==> config.mk <==
export PLATFORM = asap7
export DESIGN_NAME = axil_reg_slave
export DESIGN_NICKNAME = d
export VERILOG_FILES = /design/src/rtl/axil_reg_slave.sv
export SDC_FILE = /design/constraint.sdc
export NUM_CORES = 1
export LEC_CHECK = 0
export BUFFER_PORTS_ARGS = -buffer_cell BUFx2_ASAP7_75t_R
export CORE_AREA = 1 1 40.4 40.6
export CORNER = BC
export DETAILED_ROUTE_END_ITERATION = 8
export DIE_AREA = 0 0 41.4 41.6
export HOLD_SLACK_MARGIN = 10.0
export PLACE_DENSITY = 0.49
export SYNTH_ARGS = -nofsm -noshare
export SYNTH_HDL_FRONTEND = slang
export SYNTH_SLANG_ARGS = --single-unit
export TNS_END_PERCENT = 100
==> constraint.sdc <==
# times in ps, capacitances in fF
create_clock -name clk -period 530 [get_ports clk]
set_input_delay 53 -clock clk [delete_from_list [all_inputs] [get_ports clk]]
set_output_delay 53 -clock clk [all_outputs]
set_load 1 [all_outputs]
==> src/rtl/axil_reg_slave.sv <==
// axil_reg_slave
// AXI-Lite responder for the NPU host control port. Implements NUM_REGS
// word-aligned 32-bit registers; each is either read/write control (driving
// reg_out) or read-only status (returning status_in), selected by RO_MASK.
//
// Ports:
//   clk, rst_n                    clock, synchronous active-low reset
//   s_aw*/s_w*/s_b*               AXI-Lite write address / data / response
//   s_ar*/s_r*                    AXI-Lite read address / data
//   reg_out   [NUM_REGS*32]       R/W register contents, reg i at [32i+31:32i]
//   status_in [NUM_REGS*32]       status values returned for RO registers
//   wr_pulse  [NUM_REGS]          one-cycle strobe on committed write to reg i
//   rd_pulse  [NUM_REGS]          one-cycle strobe on accepted read of reg i
module axil_reg_slave #(
    parameter int unsigned           NUM_REGS = 16,
    parameter logic [NUM_REGS-1:0]   RO_MASK  = '0
) (
    input  logic                     clk,
    input  logic                     rst_n,
    input  logic [31:0]              s_awaddr,
    input  logic                     s_awvalid,
    output logic                     s_awready,
    input  logic [31:0]              s_wdata,
    input  logic [3:0]               s_wstrb,
    input  logic                     s_wvalid,
    output logic                     s_wready,
    output logic [1:0]               s_bresp,
    output logic                     s_bvalid,
    input  logic                     s_bready,
    input  logic [31:0]              s_araddr,
    input  logic                     s_arvalid,
    output logic                     s_arready,
    output logic [31:0]              s_rdata,
    output logic [1:0]               s_rresp,
    output logic                     s_rvalid,
    input  logic                     s_rready,
    output logic [NUM_REGS*32-1:0]   reg_out,
    input  logic [NUM_REGS*32-1:0]   status_in,
    output logic [NUM_REGS-1:0]      wr_pulse,
    output logic [NUM_REGS-1:0]      rd_pulse
);

    localparam int unsigned IDX_W = $clog2(NUM_REGS);

    typedef enum logic [1:0] {
        RESP_OKAY   = 2'b00,
        RESP_SLVERR = 2'b10,
        RESP_DECERR = 2'b11
    } resp_e;

    // Cleared by reset so that every ready is low while reset is applied.
    logic              active;

    logic              aw_held;
    logic              w_held;
    logic [31:0]       aw_addr_q;
    logic [31:0]       w_data_q;
    logic [3:0]        w_strb_q;

    logic [31:0]       regs       [NUM_REGS];
    logic [31:0]       status_arr [NUM_REGS];

    logic [IDX_W-1:0]  wr_idx;
    logic              wr_mapped;
    logic [IDX_W-1:0]  rd_idx;
    logic              rd_mapped;

    logic              unused_addr_bits;

    assign s_awready = active && !aw_held && !s_bvalid;
    assign s_wready  = active && !w_held  && !s_bvalid;
    assign s_arready = active && !s_rvalid;

    // Low address bits are ignored by the decode.
    assign unused_addr_bits = ^{aw_addr_q[1:0], s_araddr[1:0]};

    always_comb begin
        wr_idx    = aw_addr_q[IDX_W+1:2];
        wr_mapped = (aw_addr_q[31:IDX_W+2] == '0);
        rd_idx    = s_araddr[IDX_W+1:2];
        rd_mapped = (s_araddr[31:IDX_W+2] == '0);
    end

    always_comb begin
        reg_out = '0;
        for (int unsigned i = 0; i < NUM_REGS; i++) begin
            reg_out[32*i +: 32] = regs[i];
            status_arr[i]       = status_in[32*i +: 32];
        end
    end

    always_ff @(posedge clk) begin
        if (!rst_n) begin
            active    <= 1'b0;
            aw_held   <= 1'b0;
            w_held    <= 1'b0;
            aw_addr_q <= '0;
            w_data_q  <= '0;
            w_strb_q  <= '0;
            s_bvalid  <= 1'b0;
            s_bresp   <= RESP_OKAY;
            s_rvalid  <= 1'b0;
            s_rdata   <= '0;
            s_rresp   <= RESP_OKAY;
            wr_pulse  <= '0;
            rd_pulse  <= '0;
            for (int unsigned i = 0; i < NUM_REGS; i++) begin
                regs[i] <= '0;
            end
        end else begin
            active   <= 1'b1;
            wr_pulse <= '0;
            rd_pulse <= '0;

            // Capture and commit are mutually exclusive: a capture needs the
            // holding slot empty, a commit needs both slots full.
            if (s_awvalid && s_awready) begin
                aw_held   <= 1'b1;
                aw_addr_q <= s_awaddr;
            end
            if (s_wvalid && s_wready) begin
                w_held   <= 1'b1;
                w_data_q <= s_wdata;
                w_strb_q <= s_wstrb;
            end

            if (aw_held && w_held) begin
                aw_held  <= 1'b0;
                w_held   <= 1'b0;
                s_bvalid <= 1'b1;
                if (!wr_mapped) begin
                    s_bresp <= RESP_DECERR;
                end else if (RO_MASK[wr_idx]) begin
                    s_bresp <= RESP_SLVERR;
                end else begin
                    s_bresp <= RESP_OKAY;
                    wr_pulse[wr_idx] <= 1'b1;
                    for (int unsigned k = 0; k < 4; k++) begin
                        if (w_strb_q[k]) begin
                            regs[wr_idx][8*k +: 8] <= w_data_q[8*k +: 8];
                        end
                    end
                end
            end else if (s_bvalid && s_bready) begin
                s_bvalid <= 1'b0;
            end

            if (s_arvalid && s_arready) begin
                s_rvalid <= 1'b1;
                if (!rd_mapped) begin
                    s_rdata <= '0;
                    s_rresp <= RESP_DECERR;
                end else begin
                    s_rdata  <= RO_MASK[rd_idx] ? status_arr[rd_idx] : regs[rd_idx];
                    s_rresp  <= RESP_OKAY;
                    rd_pulse[rd_idx] <= 1'b1;
                end
            end else if (s_rvalid && s_rready) begin
                s_rvalid <= 1'b0;
            end
        end
    end

endmodule

# Word-level counts from Yosys, hierarchy flattened
# Memory sizes are Yosys's and may differ from the RTL's. A register that Yosys moved wholly into a read port is not among the register bits.
# Cells that the tools add are included.
[op_classes]
bitwise_logic = 4
muxes = 49
magnitude_cmp = 5
reduce_logical = 25
[op_table]
columns = ["cell", "n"]
rows = [
  ["$mux 32", 5],
  ["$bmux 32 s4", 1],
  ["$logic_not 26->1", 2],
  ["$mux 1", 34],
  ["$reduce_or 32->1", 1],
  ["$mux 4", 4],
  ["$logic_and 1x1->1", 13],
  ["$lt 4x5->1 const B", 2],
  ["$demux 1 s4", 2],
  ["$ge 4x1->1 const B", 2],
  ["$mux 2", 3],
  ["$ge 5x5->1 const B", 1],
  ["$not 4->5", 1],
  ["$logic_not 1->1", 4],
  ["$reduce_bool 2->1", 2],
  ["$reduce_or 4->1", 1],
  ["$not 1->1", 3],
  ["$reduce_and 3->1", 1],
  ["$reduce_or 2->1", 1],
]
[totals]
wordCells = 99
rom_bits = 32
register_bits = 141
out_inout_bits = 585
n_memories = 3
mem_bits_rw = 512
[memory_table]
columns = ["memory", "words", "word_bits", "rd", "rd_clocked_by_memory_dff", "write_ports", "line_no", "source"]
rows = [
  ["regs", 16, 32, 17, 0, 16, "60", "logic [31:0] regs [NUM_REGS];"],
  ["(name not given)", 16, 1, 1, 0, 0, "154", "s_rdata <= RO_MASK[rd_idx] ? status_arr[rd_idx] : regs[rd_idx];"],
  ["(name not given)", 16, 1, 1, 1, 0, "133", "end else if (RO_MASK[wr_idx]) begin"],
]

# Longest topological paths before layout
# Gate-level depths: netlist (run 1).
[logic_depth]
word_depth = 9
depth_mapped = 8
depth_no_buf = 5

# Least setup slack after synthesis (run 1)
# No wires, ideal clock.
[synth_path]
path_type = "input-to-reg"
from = "input s_araddr[3]"
to = "register s_rdata[15]"
path_slack_ps = 316.5
arrival_time_ps = 204.3
path_stages = 8
path_buffers = 4
setup_time_ps = 9.2
required_ps = 520.8
path_cell_list = "BUFx2 -> BUFx3 -> BUFx3 -> BUFx3 -> NAND2x1 -> OA211x2 -> OA33x2 -> AO32x1"
[synth_via]
elab_chain_cells = 6
word_cells_on_any_way = 9
cone_classes = "mux: 6; bitwise: 1; memory: 2"
[synth_rtl]
columns = ["item", "line_no", "source"]
rows = [
  ["start, declared", "30", "input logic [31:0] s_araddr,"],
  ["$not 4->5 (not written as such)", "154", ""],
  ["$bmux 32 s4", "154", ""],
  ["$mux 32 (not written as such) (2 in a row)", "154", ""],
  ["$mux 32 *", "154", ""],
  ["$mux 32 *", "150", "if (!rd_mapped) begin"],
  ["end signal, assigned", "154", ""],
  ["end, declared", "33", "output logic [31:0] s_rdata,"],
]
# Every way passes the cells marked *; elsewhere a longest branch is shown, timed or not. The select of a mux whose other input is x is not followed.
# A chain may end at the register's enable or synchronous reset.

==> flow_metrics.py, run 1 <==
metrics = {
    "critical_path": {
        "worstSetupEndpointType": "register",
        "worstReg2RegStart": "aw_addr_q[2]$_SDFFE_PN0P_",
        "required_ps": 588,
        "start_kind": "register",
        "crit_slowest_cell": "NAND2x1",
        "path_cells": "NAND2x1 > NOR2x1 > AND5x1 > OR3x1 > OAI21x1",
        "crit_type": "register to register",
        "worstPathArrival_ps": 404,
        "cpPeakStageDelay_ps": 96,
        "r2r_slack_ps": 185,
        "r2r_end": "regs[12][3]$_SDFFCE_PN0P_",
        "ff2ff_path_depth": 5,
        "cp_max_fo": 16,
    },
    "yosys": {
        "synth_comb_area_leader": "compound AO/OA/AOI/OAI gates",
        "syn_inst": 3646,
        "synthFlopType": "DFFHQNx1",
        "yosys.area.top_type": "DFFHQNx1",
        "synth_compound_gate_area_share": 0.2459,
        "ys_seq_area_frac": 0.4118,
        "yosys_warnings": 1,
        "syn_avg_cell_area_um2": 0.1260,
        "yosysMostFrequentCell": "DFFHQNx1",
        "synthTopCellsByArea": "DFFHQNx1 (41%), OAI21x1 (13%), OR3x1 (10%), OA211x2 (8.4%), NAND2x1 (6.1%)",
        "yosys.area.top_type_share": 0.4118,
        "synthArstFlopShare": 0,
        "synthSimpleGateAreaFrac": 0.2238,
        "synth_fa_ha_area_frac": 0,
        "synthTopCellsByCount": "DFFHQNx1 (649), INVx1 (607), OR3x1 (535)",
        "synth.net_count": 4265,
        "synth-seq-cells": 649,
        "synth_xor_area_frac": 0,
        "synth_cell_type_count": 28,
        "netlist_area_um2": 459.5,
    },
    "timing": {
        "post-route-period-util": 0.6517,
        "setup_viol": 0,
        "fmax_mhz": 2895,
        "tightest_slew_ps": 281.9,
        "setup_tns_ps": 0,
        "relSlewSlack": 0.1191,
        "clock_skew_ps": 10.21,
        "grt_setup_unrepaired": "false",
        "hold_violations": 0,
        "fin_crit_ps": 345.4,
        "drv_slew": 0,
    },
    "detailed_routing": {
        "remaining_drc_errors": 0,
        "wl_um": 17550,
        "antenna_left": 0,
        "wl_per_cell_um": 3.794,
        "m4_length_um": 1777,
        "dr_wl_m3_um": 8123,
        "m2Wirelength_um": 7121,
        "drt_iter0_drc": 1164,
        "drt_first_pass_iters": 4,
        "vias": 38350,
        "vias_per_cell": 8.292,
    },
    "placement": {
        "gp_congestion": 0.6245,
        "portBuffers": 687,
        "hpwl_um": 12570,
        "dpl_cell_area_um2": 496.8,
    },
    "final_layout": {
        "drive_above_1_share": 0.3428,
        "antenna_cells": 0,
        "ff_latch_area_um2": 189.2,
        "layout.nets": 4852,
        "num-fill-cells": 7693,
        "multiInputGateArea_um2": 215.9,
        "synthToLayoutAreaGrowth_pct": 14.50,
        "stdcell_area_um2": 526.1,
    },
    "floorplanning": {
        "coreArea_um2": 1552,
        "fp-row-count": 146,
        "die_h_um": 41.60,
        "dieArea_um2": 1722,
        "pin_count": 1204,
        "die_x_um": 41.40,
        "initial_core_util": 0.2961,
    },
    "grt": {
        "grtUsagem3": 0.2284,
        "grt_first_pass_wirelength_um": 23630,
        "grt_max_degree": 133,
        "grt_pass1_vias": 32680,
        "grt_util_m2": 0.2808,
        "overflow": 0,
        "grt-busiest-layer": "M2",
        "grt_util_m4": 0.03823,
        "grt.total_usage": 0.1165,
    },
    "cts": {
        "post-cts-setup-buffers": 0,
        "clockBufferDepth": 3,
        "cts_buffers": 38,
        "htree_levels": 2,
        "cts_tree": "done",
        "clkTransAtPathRegs_ps": 14,
        "clock-sinks": 649,
        "root_buffer": "BUFx8",
        "insertion_delay_ps": 78,
    },
    "status": {
        "status": "complete, no violations",
    },
    "power": {
        "leakage_nw": 328.2,
        "powerDensity_nw_per_um2": 7211,
        "peakVddDrop_uv": 3606,
    },
    "worst_hold_path": {
        "min_from": "s_wdata[16]",
        "hold_depth": 4,
        "holdCritPathClass": "input port to register",
        "hold_path_end": "w_data_q[16]$_SDFFE_PN0P_",
    },
    "run": {
        "drv_cap": 0,
    },
}
==> flip-flops by register name, summed over array words and instances, names as in the netlist <==
register   flops
s_rvalid       1
w_strb_q       4
w_held         1
s_rdata       32
active         1
w_data_q      32
wr_pulse      16
s_bresp        1
aw_addr_q     30
regs         512
s_rresp        1
s_bvalid       1
rd_pulse      16
aw_held        1
==> metrics by stage <==
stage / util / std cells / setup slack (ps) / hold slack [ps] / total power [W]
after floorplan: - / 3646 / 316.5 / 41.77 / 0.002258
after global placement: 0.3202 / 4371 / 196.1 / 42.50 / 0.002323
after detailed placement: 0.3202 / 4371 / 193.6 / 42.56 / 0.002323
after CTS: 0.3391 / 4625 / 185.2 / 10.13 / 0.003802
after global routing: 0.3391 / 4625 / 172.8 / 12.88 / 0.003868
final: 0.3391 / 4625 / 184.6 / 19.26 / 0.003794
==> report_power, final <==
part	internal (W)	leakage [nW]	total, W	switching (W)
clock	0.000795	15.1	0.00150	0.000701
sequential	0.00186	107	0.00195	0.0000807
combinational	0.000151	206	0.000352	0.000201
==> layout make-up <==
| type | instances | area share |
|---|---|---|
| tap | 366 | 0.02028 |
| sequential | 649 | 0.3597 |
| timing repair buffer | 916 | 0.1295 |
| clock buffer | 62 | 0.02904 |
| clock inverter | 4 | 0.0006096 |
| multi-input combinational | 2021 | 0.4104 |
| inverter | 607 | 0.05054 |
==> routing by layer <==
layer  vias up  share of wire
M6           8        0.00046
M3        2642           0.46
M1       13590              -
M2       21590           0.41
M7           -              0
M5          10          0.029
M4         505           0.10
==> how the worst max path moves through the flow <==
stage | startpoint | endpoint | slack [ps]
4_1_cts | aw_addr_q[2]$_SDFFE_PN0P_ | regs[12][6]$_SDFFCE_PN0P_ | 185
2_1_floorplan | s_araddr[3] | s_rdata[15]$_SDFFE_PN0P_ | 317
3_5_place_dp | rst_n | regs[15][11]$_SDFFCE_PN0P_ | 194
3_3_place_gp | aw_addr_q[2]$_SDFFE_PN0P_ | regs[12][2]$_SDFFCE_PN0P_ | 196
5_1_grt | aw_addr_q[2]$_SDFFE_PN0P_ | regs[12][2]$_SDFFCE_PN0P_ | 173
6_report | aw_addr_q[2]$_SDFFE_PN0P_ | regs[12][3]$_SDFFCE_PN0P_ | 185
==> worst max-delay path: cells and delay by family (launching register included) <==
kind | cells | cell delay (ps)
AND/OR/NAND/NOR | 4 | 220
flip-flops | 1 | 81
AO/OA/AOI/OAI | 1 | 7
==> cell usage in the layout (no fill, tap or decap), types with 2 or more instances in the layout <==
cell type	n
INVx3	4
OAI21x1	504
BUFx8	6
BUFx4f	11
NOR2x1	12
BUFx3	30
OA211x2	332
AO32x1	32
DFFHQNx1	649
OR3x1	535
AO21x1	24
OA33x2	64
BUFx6f	11
OR2x2	4
NAND2x1	317
AND3x1	30
AND2x2	31
NAND3x2	2
AND5x2	38
INVx1	605
OR4x1	48
AND4x1	15
BUFx12	3
BUFx16f	36
AND5x1	25
OA21x2	2
BUFx2	880
==> cells by family (layout without fill, tap and decap cells) <==
| logic type | Yosys count | after routing |
|---|---|---|
| AO/OA/AOI/OAI | 959 | 959 |
| AND/OR/NAND/NOR | 1062 | 1062 |
| buffers and inverters | 976 | 1589 |
| flip-flops | 649 | 649 |
==> timing repair <==
item,CTS,global route
gates resized for setup,0,0
endpoints found under the hold margin,78,0
hold buffers,188,0
Power figures use the tool's default switching activity.
==> inputs of run 2 (changes only) <==
--- a/config.mk
+++ b/config.mk
@@ -5,13 +5,14 @@
 export SDC_FILE = /design/constraint.sdc
 export NUM_CORES = 1
 export LEC_CHECK = 0
+export ABC_AREA = 1
 export BUFFER_PORTS_ARGS = -buffer_cell BUFx2_ASAP7_75t_R
-export CORE_AREA = 1 1 40.4 40.6
+export CORE_AREA = 1 1 39.9 40.1
 export CORNER = BC
 export DETAILED_ROUTE_END_ITERATION = 8
-export DIE_AREA = 0 0 41.4 41.6
+export DIE_AREA = 0 0 40.9 41.1
 export HOLD_SLACK_MARGIN = 10.0
-export PLACE_DENSITY = 0.49
+export PLACE_DENSITY = 0.53
 export SYNTH_ARGS = -nofsm -noshare
 export SYNTH_HDL_FRONTEND = slang
 export SYNTH_SLANG_ARGS = --single-unit
==> constraint.sdc (replaced) <==
# times in ps, capacitances in fF
create_clock -name clk -period 340 [get_ports clk]
set_input_delay 34 -clock clk [delete_from_list [all_inputs] [get_ports clk]]
set_output_delay 34 -clock clk [all_outputs]
set_load 1 [all_outputs]
==> run 2 against run 1 <==
Against the previous run: routed wire length shrank 4.0%; clock power grew 65%; core utilization grew 3.9 points; global-route usage is essentially flat; count of clock-buffer cells in the layout shrank 2; largest cell class unchanged; critical path type unchanged.
==> flow_metrics.py, run 2 <==
metrics = {
    "detailed_routing": {
        "m4_length_um": 1416,
        "vias": 36520,
        "antenna_left": 0,
        "dr_wl_m3_um": 7983,
        "remaining_drc_errors": 0,
        "drt_first_pass_iters": 6,
        "wl_per_cell_um": 3.570,
        "wl_um": 16850,
        "vias_per_cell": 7.737,
        "drt_iter0_drc": 536,
        "m2Wirelength_um": 7011,
    },
    "timing": {
        "setup_tns_ps": 0,
        "hold_violations": 0,
        "post-route-period-util": 0.9260,
        "grt_setup_unrepaired": "false",
        "timing.hold.ws_ps": 16.64,
        "drv_slew": 0,
        "fin_crit_ps": 314.9,
        "layout_setup_ws_ps": 25.15,
        "clock_skew_ps": 11.55,
        "setup_viol": 0,
        "relSlewSlack": 0.3658,
        "tightest_slew_ps": 203.0,
        "fmax_mhz": 3176,
    },
    "cts": {
        "clock-sinks": 649,
        "insertion_delay_ps": 79,
        "root_buffer": "BUFx8",
        "cts_buffers": 38,
        "clockBufferDepth": 3,
        "htree_levels": 2,
        "post-cts-setup-buffers": 0,
        "cts_tree": "done",
        "clkTransAtPathRegs_ps": 23,
    },
    "placement": {
        "dpl_cell_area_um2": 532.3,
        "portBuffers": 687,
        "pre_cts_ws_ps": 40.78,
        "hpwl_um": 12710,
        "gp_congestion": 0.5744,
    },
    "critical_path": {
        "worstSetupEndpointType": "register",
        "required_ps": 398,
        "crit_type": "register to register",
        "ff2ff_path_depth": 9,
        "cp_max_fo": 16,
        "start_kind": "register",
        "worstPathArrival_ps": 372,
    },
    "power": {
        "comb_power_share": 0.100,
        "power.internal_w": 0.004452,
        "p_sw_w": 0.001551,
        "clock_power_share": 0.412,
        "powerDensity_nw_per_um2": 10520,
        "leakage_nw": 351.8,
        "swShare": 0.2584,
        "peakVddDrop_uv": 4679,
        "seqPwrFrac": 0.487,
    },
    "yosys": {
        "synthTopCellsByCount": "OAI21x1 (736), DFFHQNx1 (649), INVx1 (631)",
        "syn_inst": 3478,
        "ys_seq_area_frac": 0.3759,
        "synth-seq-cells": 649,
        "netlist_area_um2": 503.4,
        "synthFlopType": "DFFHQNx1",
        "synth_cell_type_count": 33,
        "synthTopCellsByArea": "DFFHQNx1 (38%), OAI21x1 (17%), NAND3x1 (16%), AO22x1 (6.7%), INVx1 (5.5%)",
        "yosysMostFrequentCell": "OAI21x1",
        "yosys_warnings": 1,
        "syn_avg_cell_area_um2": 0.1447,
        "synthArstFlopShare": 0,
        "synth.net_count": 4097,
        "yosys.area.top_type_share": 0.3759,
        "yosys.area.top_type": "DFFHQNx1",
    },
    "final_layout": {
        "regMostFlops": "regs",
        "final_cell_mix": "BUFx2 (984), OAI21x1 (736), DFFHQNx1 (649)",
        "fin_util": 0.3782,
        "layout.nets": 4950,
        "largest_reg_flops": 512,
        "stdcell_area_um2": 570.9,
        "top_regs": "regs (512), s_rdata (32), w_data_q (32)",
        "antenna_cells": 0,
        "synthToLayoutAreaGrowth_pct": 13.39,
        "final_common_cell": "BUFx2",
        "drive_above_1_share": 0.3058,
    },
    "floorplanning": {
        "dieArea_um2": 1681,
        "fp-row-count": 144,
        "initial_core_util": 0.3335,
        "coreArea_um2": 1510,
        "die_h_um": 41.10,
        "die_x_um": 40.90,
        "pin_count": 1204,
    },
    "grt": {
        "overflow": 0,
        "grt_first_pass_wirelength_um": 23040,
        "grt.total_usage": 0.1166,
        "grt_pass1_vias": 31830,
        "grt_max_degree": 56,
    },
    "worst_hold_path": {
        "hold_depth": 4,
        "holdCritPathClass": "input port to register",
    },
    "status": {
        "status": "complete, no violations",
    },
    "run": {
        "drv_cap": 0,
    },
}
==> run 2: cell types whose count changed in the layout (fill, tap and decap cells not counted), sizes merged, moves of 64 or more <==
cell,before,now
OR3,535,0
NAND3,2,512
OA211,332,30
AO22,0,257
OAI21,504,736
BUF,978,1143
NAND2,318,172
OA21,2,75
OA33,64,0
==> run 2: layout make-up <==
class,count,area [µm²]
Fill cell,7430,938.7
Multi-Input combinational cell,1909,242.8
Sequential cell,649,189.2
Timing Repair Buffer,1083,82.44
Inverter,650,28.77
Clock buffer,60,16.46
Tap cell,361,10.53
Clock inverter,8,0.6124
==> run 2: repair_timing <==
item / in CTS / in global routing
gates resized for setup: 0 / 0
hold endpoints to repair: 91 / 0
hold buffers: 295 / 0
==> run 2: power by group through the flow <==
stage	clock [W]	sequential [W]	combinational, W
detailed placement	0	0.00302	0.000522
global placement	0	0.00302	0.000523
global route	0.00258	0.00292	0.000627
CTS	0.00250	0.00293	0.000603
floorplan	0	0.00302	0.000491
finish	0.00248	0.00293	0.000602
==> run 2: worst paths after layout <==
check / end / slack [ps] / startpoint
hold reg to reg: regs[11][3]$_SDFFCE_PN0P_ / 35 / regs[11][3]$_SDFFCE_PN0P_
setup / recovery: regs[9][26]$_SDFFCE_PN0P_ / 25 / aw_addr_q[7]$_SDFFE_PN0P_
setup reg to reg: regs[9][26]$_SDFFCE_PN0P_ / 25 / aw_addr_q[7]$_SDFFE_PN0P_
hold / removal: w_held$_SDFFE_PP0P_ / 17 / s_wvalid
==> run 2: worst max-delay path, cell delays in order (launching register included) <==
cell	delay, ps
DFFHQNx1	48
NAND2x1	16
NOR2x1	11
NAND2x1	9
NOR2x1	14
NAND2x2	14
NOR2x2	42
NAND2x1	64
OAI21x1	41
OAI21x1	18
==> run 2: per-layer routing <==
layer  up-vias  global-route usage  share of wire
M7           -                   0              0
M1       13180                   -              -
M2       20870              0.2824           0.42
M4         443             0.03173          0.084
M3        2017              0.2337           0.47
M6           0                   0        0.00065
M5           2             0.01920          0.025
==> run 2: metrics by stage <==
step                      instances  power [W]
after floorplan                3478   0.003513
after global placement         4357   0.003546
after detailed placement       4357   0.003546
after CTS                      4720   0.006033
after global routing           4720   0.006130
final                          4720   0.006004
==> run 2: cells by family after synthesis <==
family,synth area share
buffers and inverters,0.1426
and+or+nand+nor,0.2213
AOI/OAI and AO/OA,0.2602
DFF,0.3759
==> inputs of run 3 (changes only) <==
==> constraint.sdc (replaced) <==
# times in ps, capacitances in fF
create_clock -name clk -period 330 [get_ports clk]
set_input_delay 33 -clock clk [delete_from_list [all_inputs] [get_ports clk]]
set_output_delay 33 -clock clk [all_outputs]
set_load 1 [all_outputs]
==> run 3 against run 2 <==
Against the previous run: routed wire length up 0.82%; count of clock-buffer cells in the layout grew 4; final cell count barely moved; power grew 1.1%; die area unchanged; critical path depth is 1 higher; critical path type unchanged.
==> flow_metrics.py, run 3 (synthesized netlist as in run 2, its figures left out) <==
metrics = {
    "status": {
        "status": "complete, no violations",
    },
    "final_layout": {
        "synthToLayoutAreaGrowth_pct": 13.24,
        "largest_reg_flops": 512,
        "top_regs": "regs (512), s_rdata (32), w_data_q (32)",
        "antenna_cells": 0,
        "regMostFlops": "regs",
        "layout.nets": 4950,
        "drive_above_1_share": 0.3060,
        "final_common_cell": "BUFx2",
        "final_cell_mix": "BUFx2 (987), OAI21x1 (736), DFFHQNx1 (649)",
    },
    "floorplanning": {
        "die_h_um": 41.10,
        "coreArea_um2": 1510,
        "fp-row-count": 144,
        "die_x_um": 40.90,
        "pin_count": 1204,
        "initial_core_util": 0.3335,
        "dieArea_um2": 1681,
    },
    "worst_hold_path": {
        "holdCritPathClass": "input port to register",
        "min_from": "s_wstrb[0]",
    },
    "timing": {
        "clock_skew_ps": 9.467,
        "tightest_slew_ps": 251.2,
        "layout_setup_ws_ps": 24.48,
        "relSlewSlack": 0.2149,
        "setup_viol": 0,
        "timing.hold.ws_ps": 19.22,
        "hold_violations": 0,
        "post-route-period-util": 0.9258,
        "fin_crit_ps": 305.5,
        "drv_slew": 0,
        "setup_tns_ps": 0,
        "fmax_mhz": 3273,
        "grt_setup_unrepaired": "false",
    },
    "cts": {
        "cts_buffers": 38,
        "cts_tree": "done",
        "postCtsResizedCells": 0,
        "clockBufferDepth": 3,
        "clock-sinks": 649,
        "clkTransAtPathRegs_ps": 13,
        "root_buffer": "BUFx8",
        "insertion_delay_ps": 77,
        "htree_levels": 2,
    },
    "detailed_routing": {
        "drt_iter0_drc": 410,
        "vias": 36490,
        "m2Wirelength_um": 6991,
        "wl_um": 16990,
        "remaining_drc_errors": 0,
        "drt_first_pass_iters": 6,
        "dr_wl_m3_um": 8102,
        "vias_per_cell": 7.729,
        "wl_per_cell_um": 3.599,
        "antenna_left": 0,
        "m4_length_um": 1486,
    },
    "critical_path": {
        "path_cells": "NAND2x2 > NOR2x1 > NAND2x1 > NOR2x1 > NAND2x2 > NOR2x2 > BUFx3 > NAND2x1 > OAI21x1 > OAI21x1",
        "start_kind": "register",
        "required_ps": 386,
        "crit_slowest_cell": "DFFHQNx1",
        "cp_num_buf_inv": 1,
        "worstSetupEndpointType": "register",
        "worstPathArrival_ps": 362,
        "worstReg2RegStart": "aw_addr_q[12]$_SDFFE_PN0P_",
        "cp_max_fo": 9,
        "path_delay_family": "simple AND/OR/NAND/NOR gates",
        "cpPeakStageDelay_ps": 45,
        "crit_type": "register to register",
        "cp-startpoint": "aw_addr_q[12]$_SDFFE_PN0P_",
    },
    "grt": {
        "grt.total_usage": 0.1176,
        "grt_first_pass_wirelength_um": 23200,
        "grt_pass1_vias": 31910,
        "grt_max_degree": 53,
        "overflow": 0,
    },
    "power": {
        "power.internal_w": 0.004479,
        "power_w": 0.006070,
        "p_sw_w": 0.001591,
        "seqPwrFrac": 0.497,
        "peakVddDrop_uv": 4239,
        "leakage_nw": 350.8,
        "comb_power_share": 0.103,
        "swShare": 0.2621,
        "clock_power_share": 0.400,
        "powerDensity_nw_per_um2": 10650,
    },
    "placement": {
        "gp_congestion": 0.5796,
        "portBuffers": 687,
        "hpwl_um": 12710,
        "pre_cts_ws_ps": 36.26,
    },
    "run": {
        "drv_cap": 0,
    },
}
run 3: power groups by stage:
stage / clock [W] / combinational [W] / sequential (W)
2_1_floorplan: 0 / 0.000506 / 0.00311
3_3_place_gp: 0 / 0.000540 / 0.00312
3_5_place_dp: 0 / 0.000541 / 0.00312
4_1_cts: 0.00246 / 0.000623 / 0.00302
5_1_grt: 0.00253 / 0.000647 / 0.00301
6_report: 0.00243 / 0.000623 / 0.00302
run 3: area by class of cell:
cell class,count,area [µm²]
flip-flops and latches,649,189.2
multi-input cells,1909,242.8
clock inverters,5,0.7436
fillers,7402,939.5
well taps,361,10.53
inverters,650,28.77
clock buffers,64,15.44
repair buffers,1083,82.54
run 3: layer usage:
metal / share of wire / GRT usage
M2: 0.41 / 0.2802
M3: 0.48 / 0.2382
M4: 0.087 / 0.03425
M5: 0.024 / 0.01862
M6: 0 / 0
M7: 0 / 0
run 3: path summary, 6_finish.rpt:
check	depth (start not counted)	endpoint	slack, ps
min	5	w_strb_q[0]$_SDFFE_PN0P_	19
max reg2reg	10	regs[6][10]$_SDFFCE_PN0P_	24
min reg2reg	1	regs[6][29]$_SDFFCE_PN0P_	35
max	10	regs[6][10]$_SDFFCE_PN0P_	24
run 3: through the flow:
step           instance area, µm²    util  instances
2_1_floorplan               503.4       -       3478
3_3_place_gp                532.6  0.3528       4360
3_5_place_dp                532.6  0.3528       4360
4_1_cts                     570.1  0.3776       4721
5_1_grt                     570.1  0.3776       4721
6_report                    570.1  0.3776       4721
run 3: repair_timing:
item                                   CTS  global route
endpoints found under the hold margin   73             0
setup buffers                            0             0
hold buffers                           292             0
run 3: worst min-delay path, delay by kind of cell:
kind,cells,cell delay [ps]
AO/OA/AOI/OAI,1,20
buffers and inverters,4,49
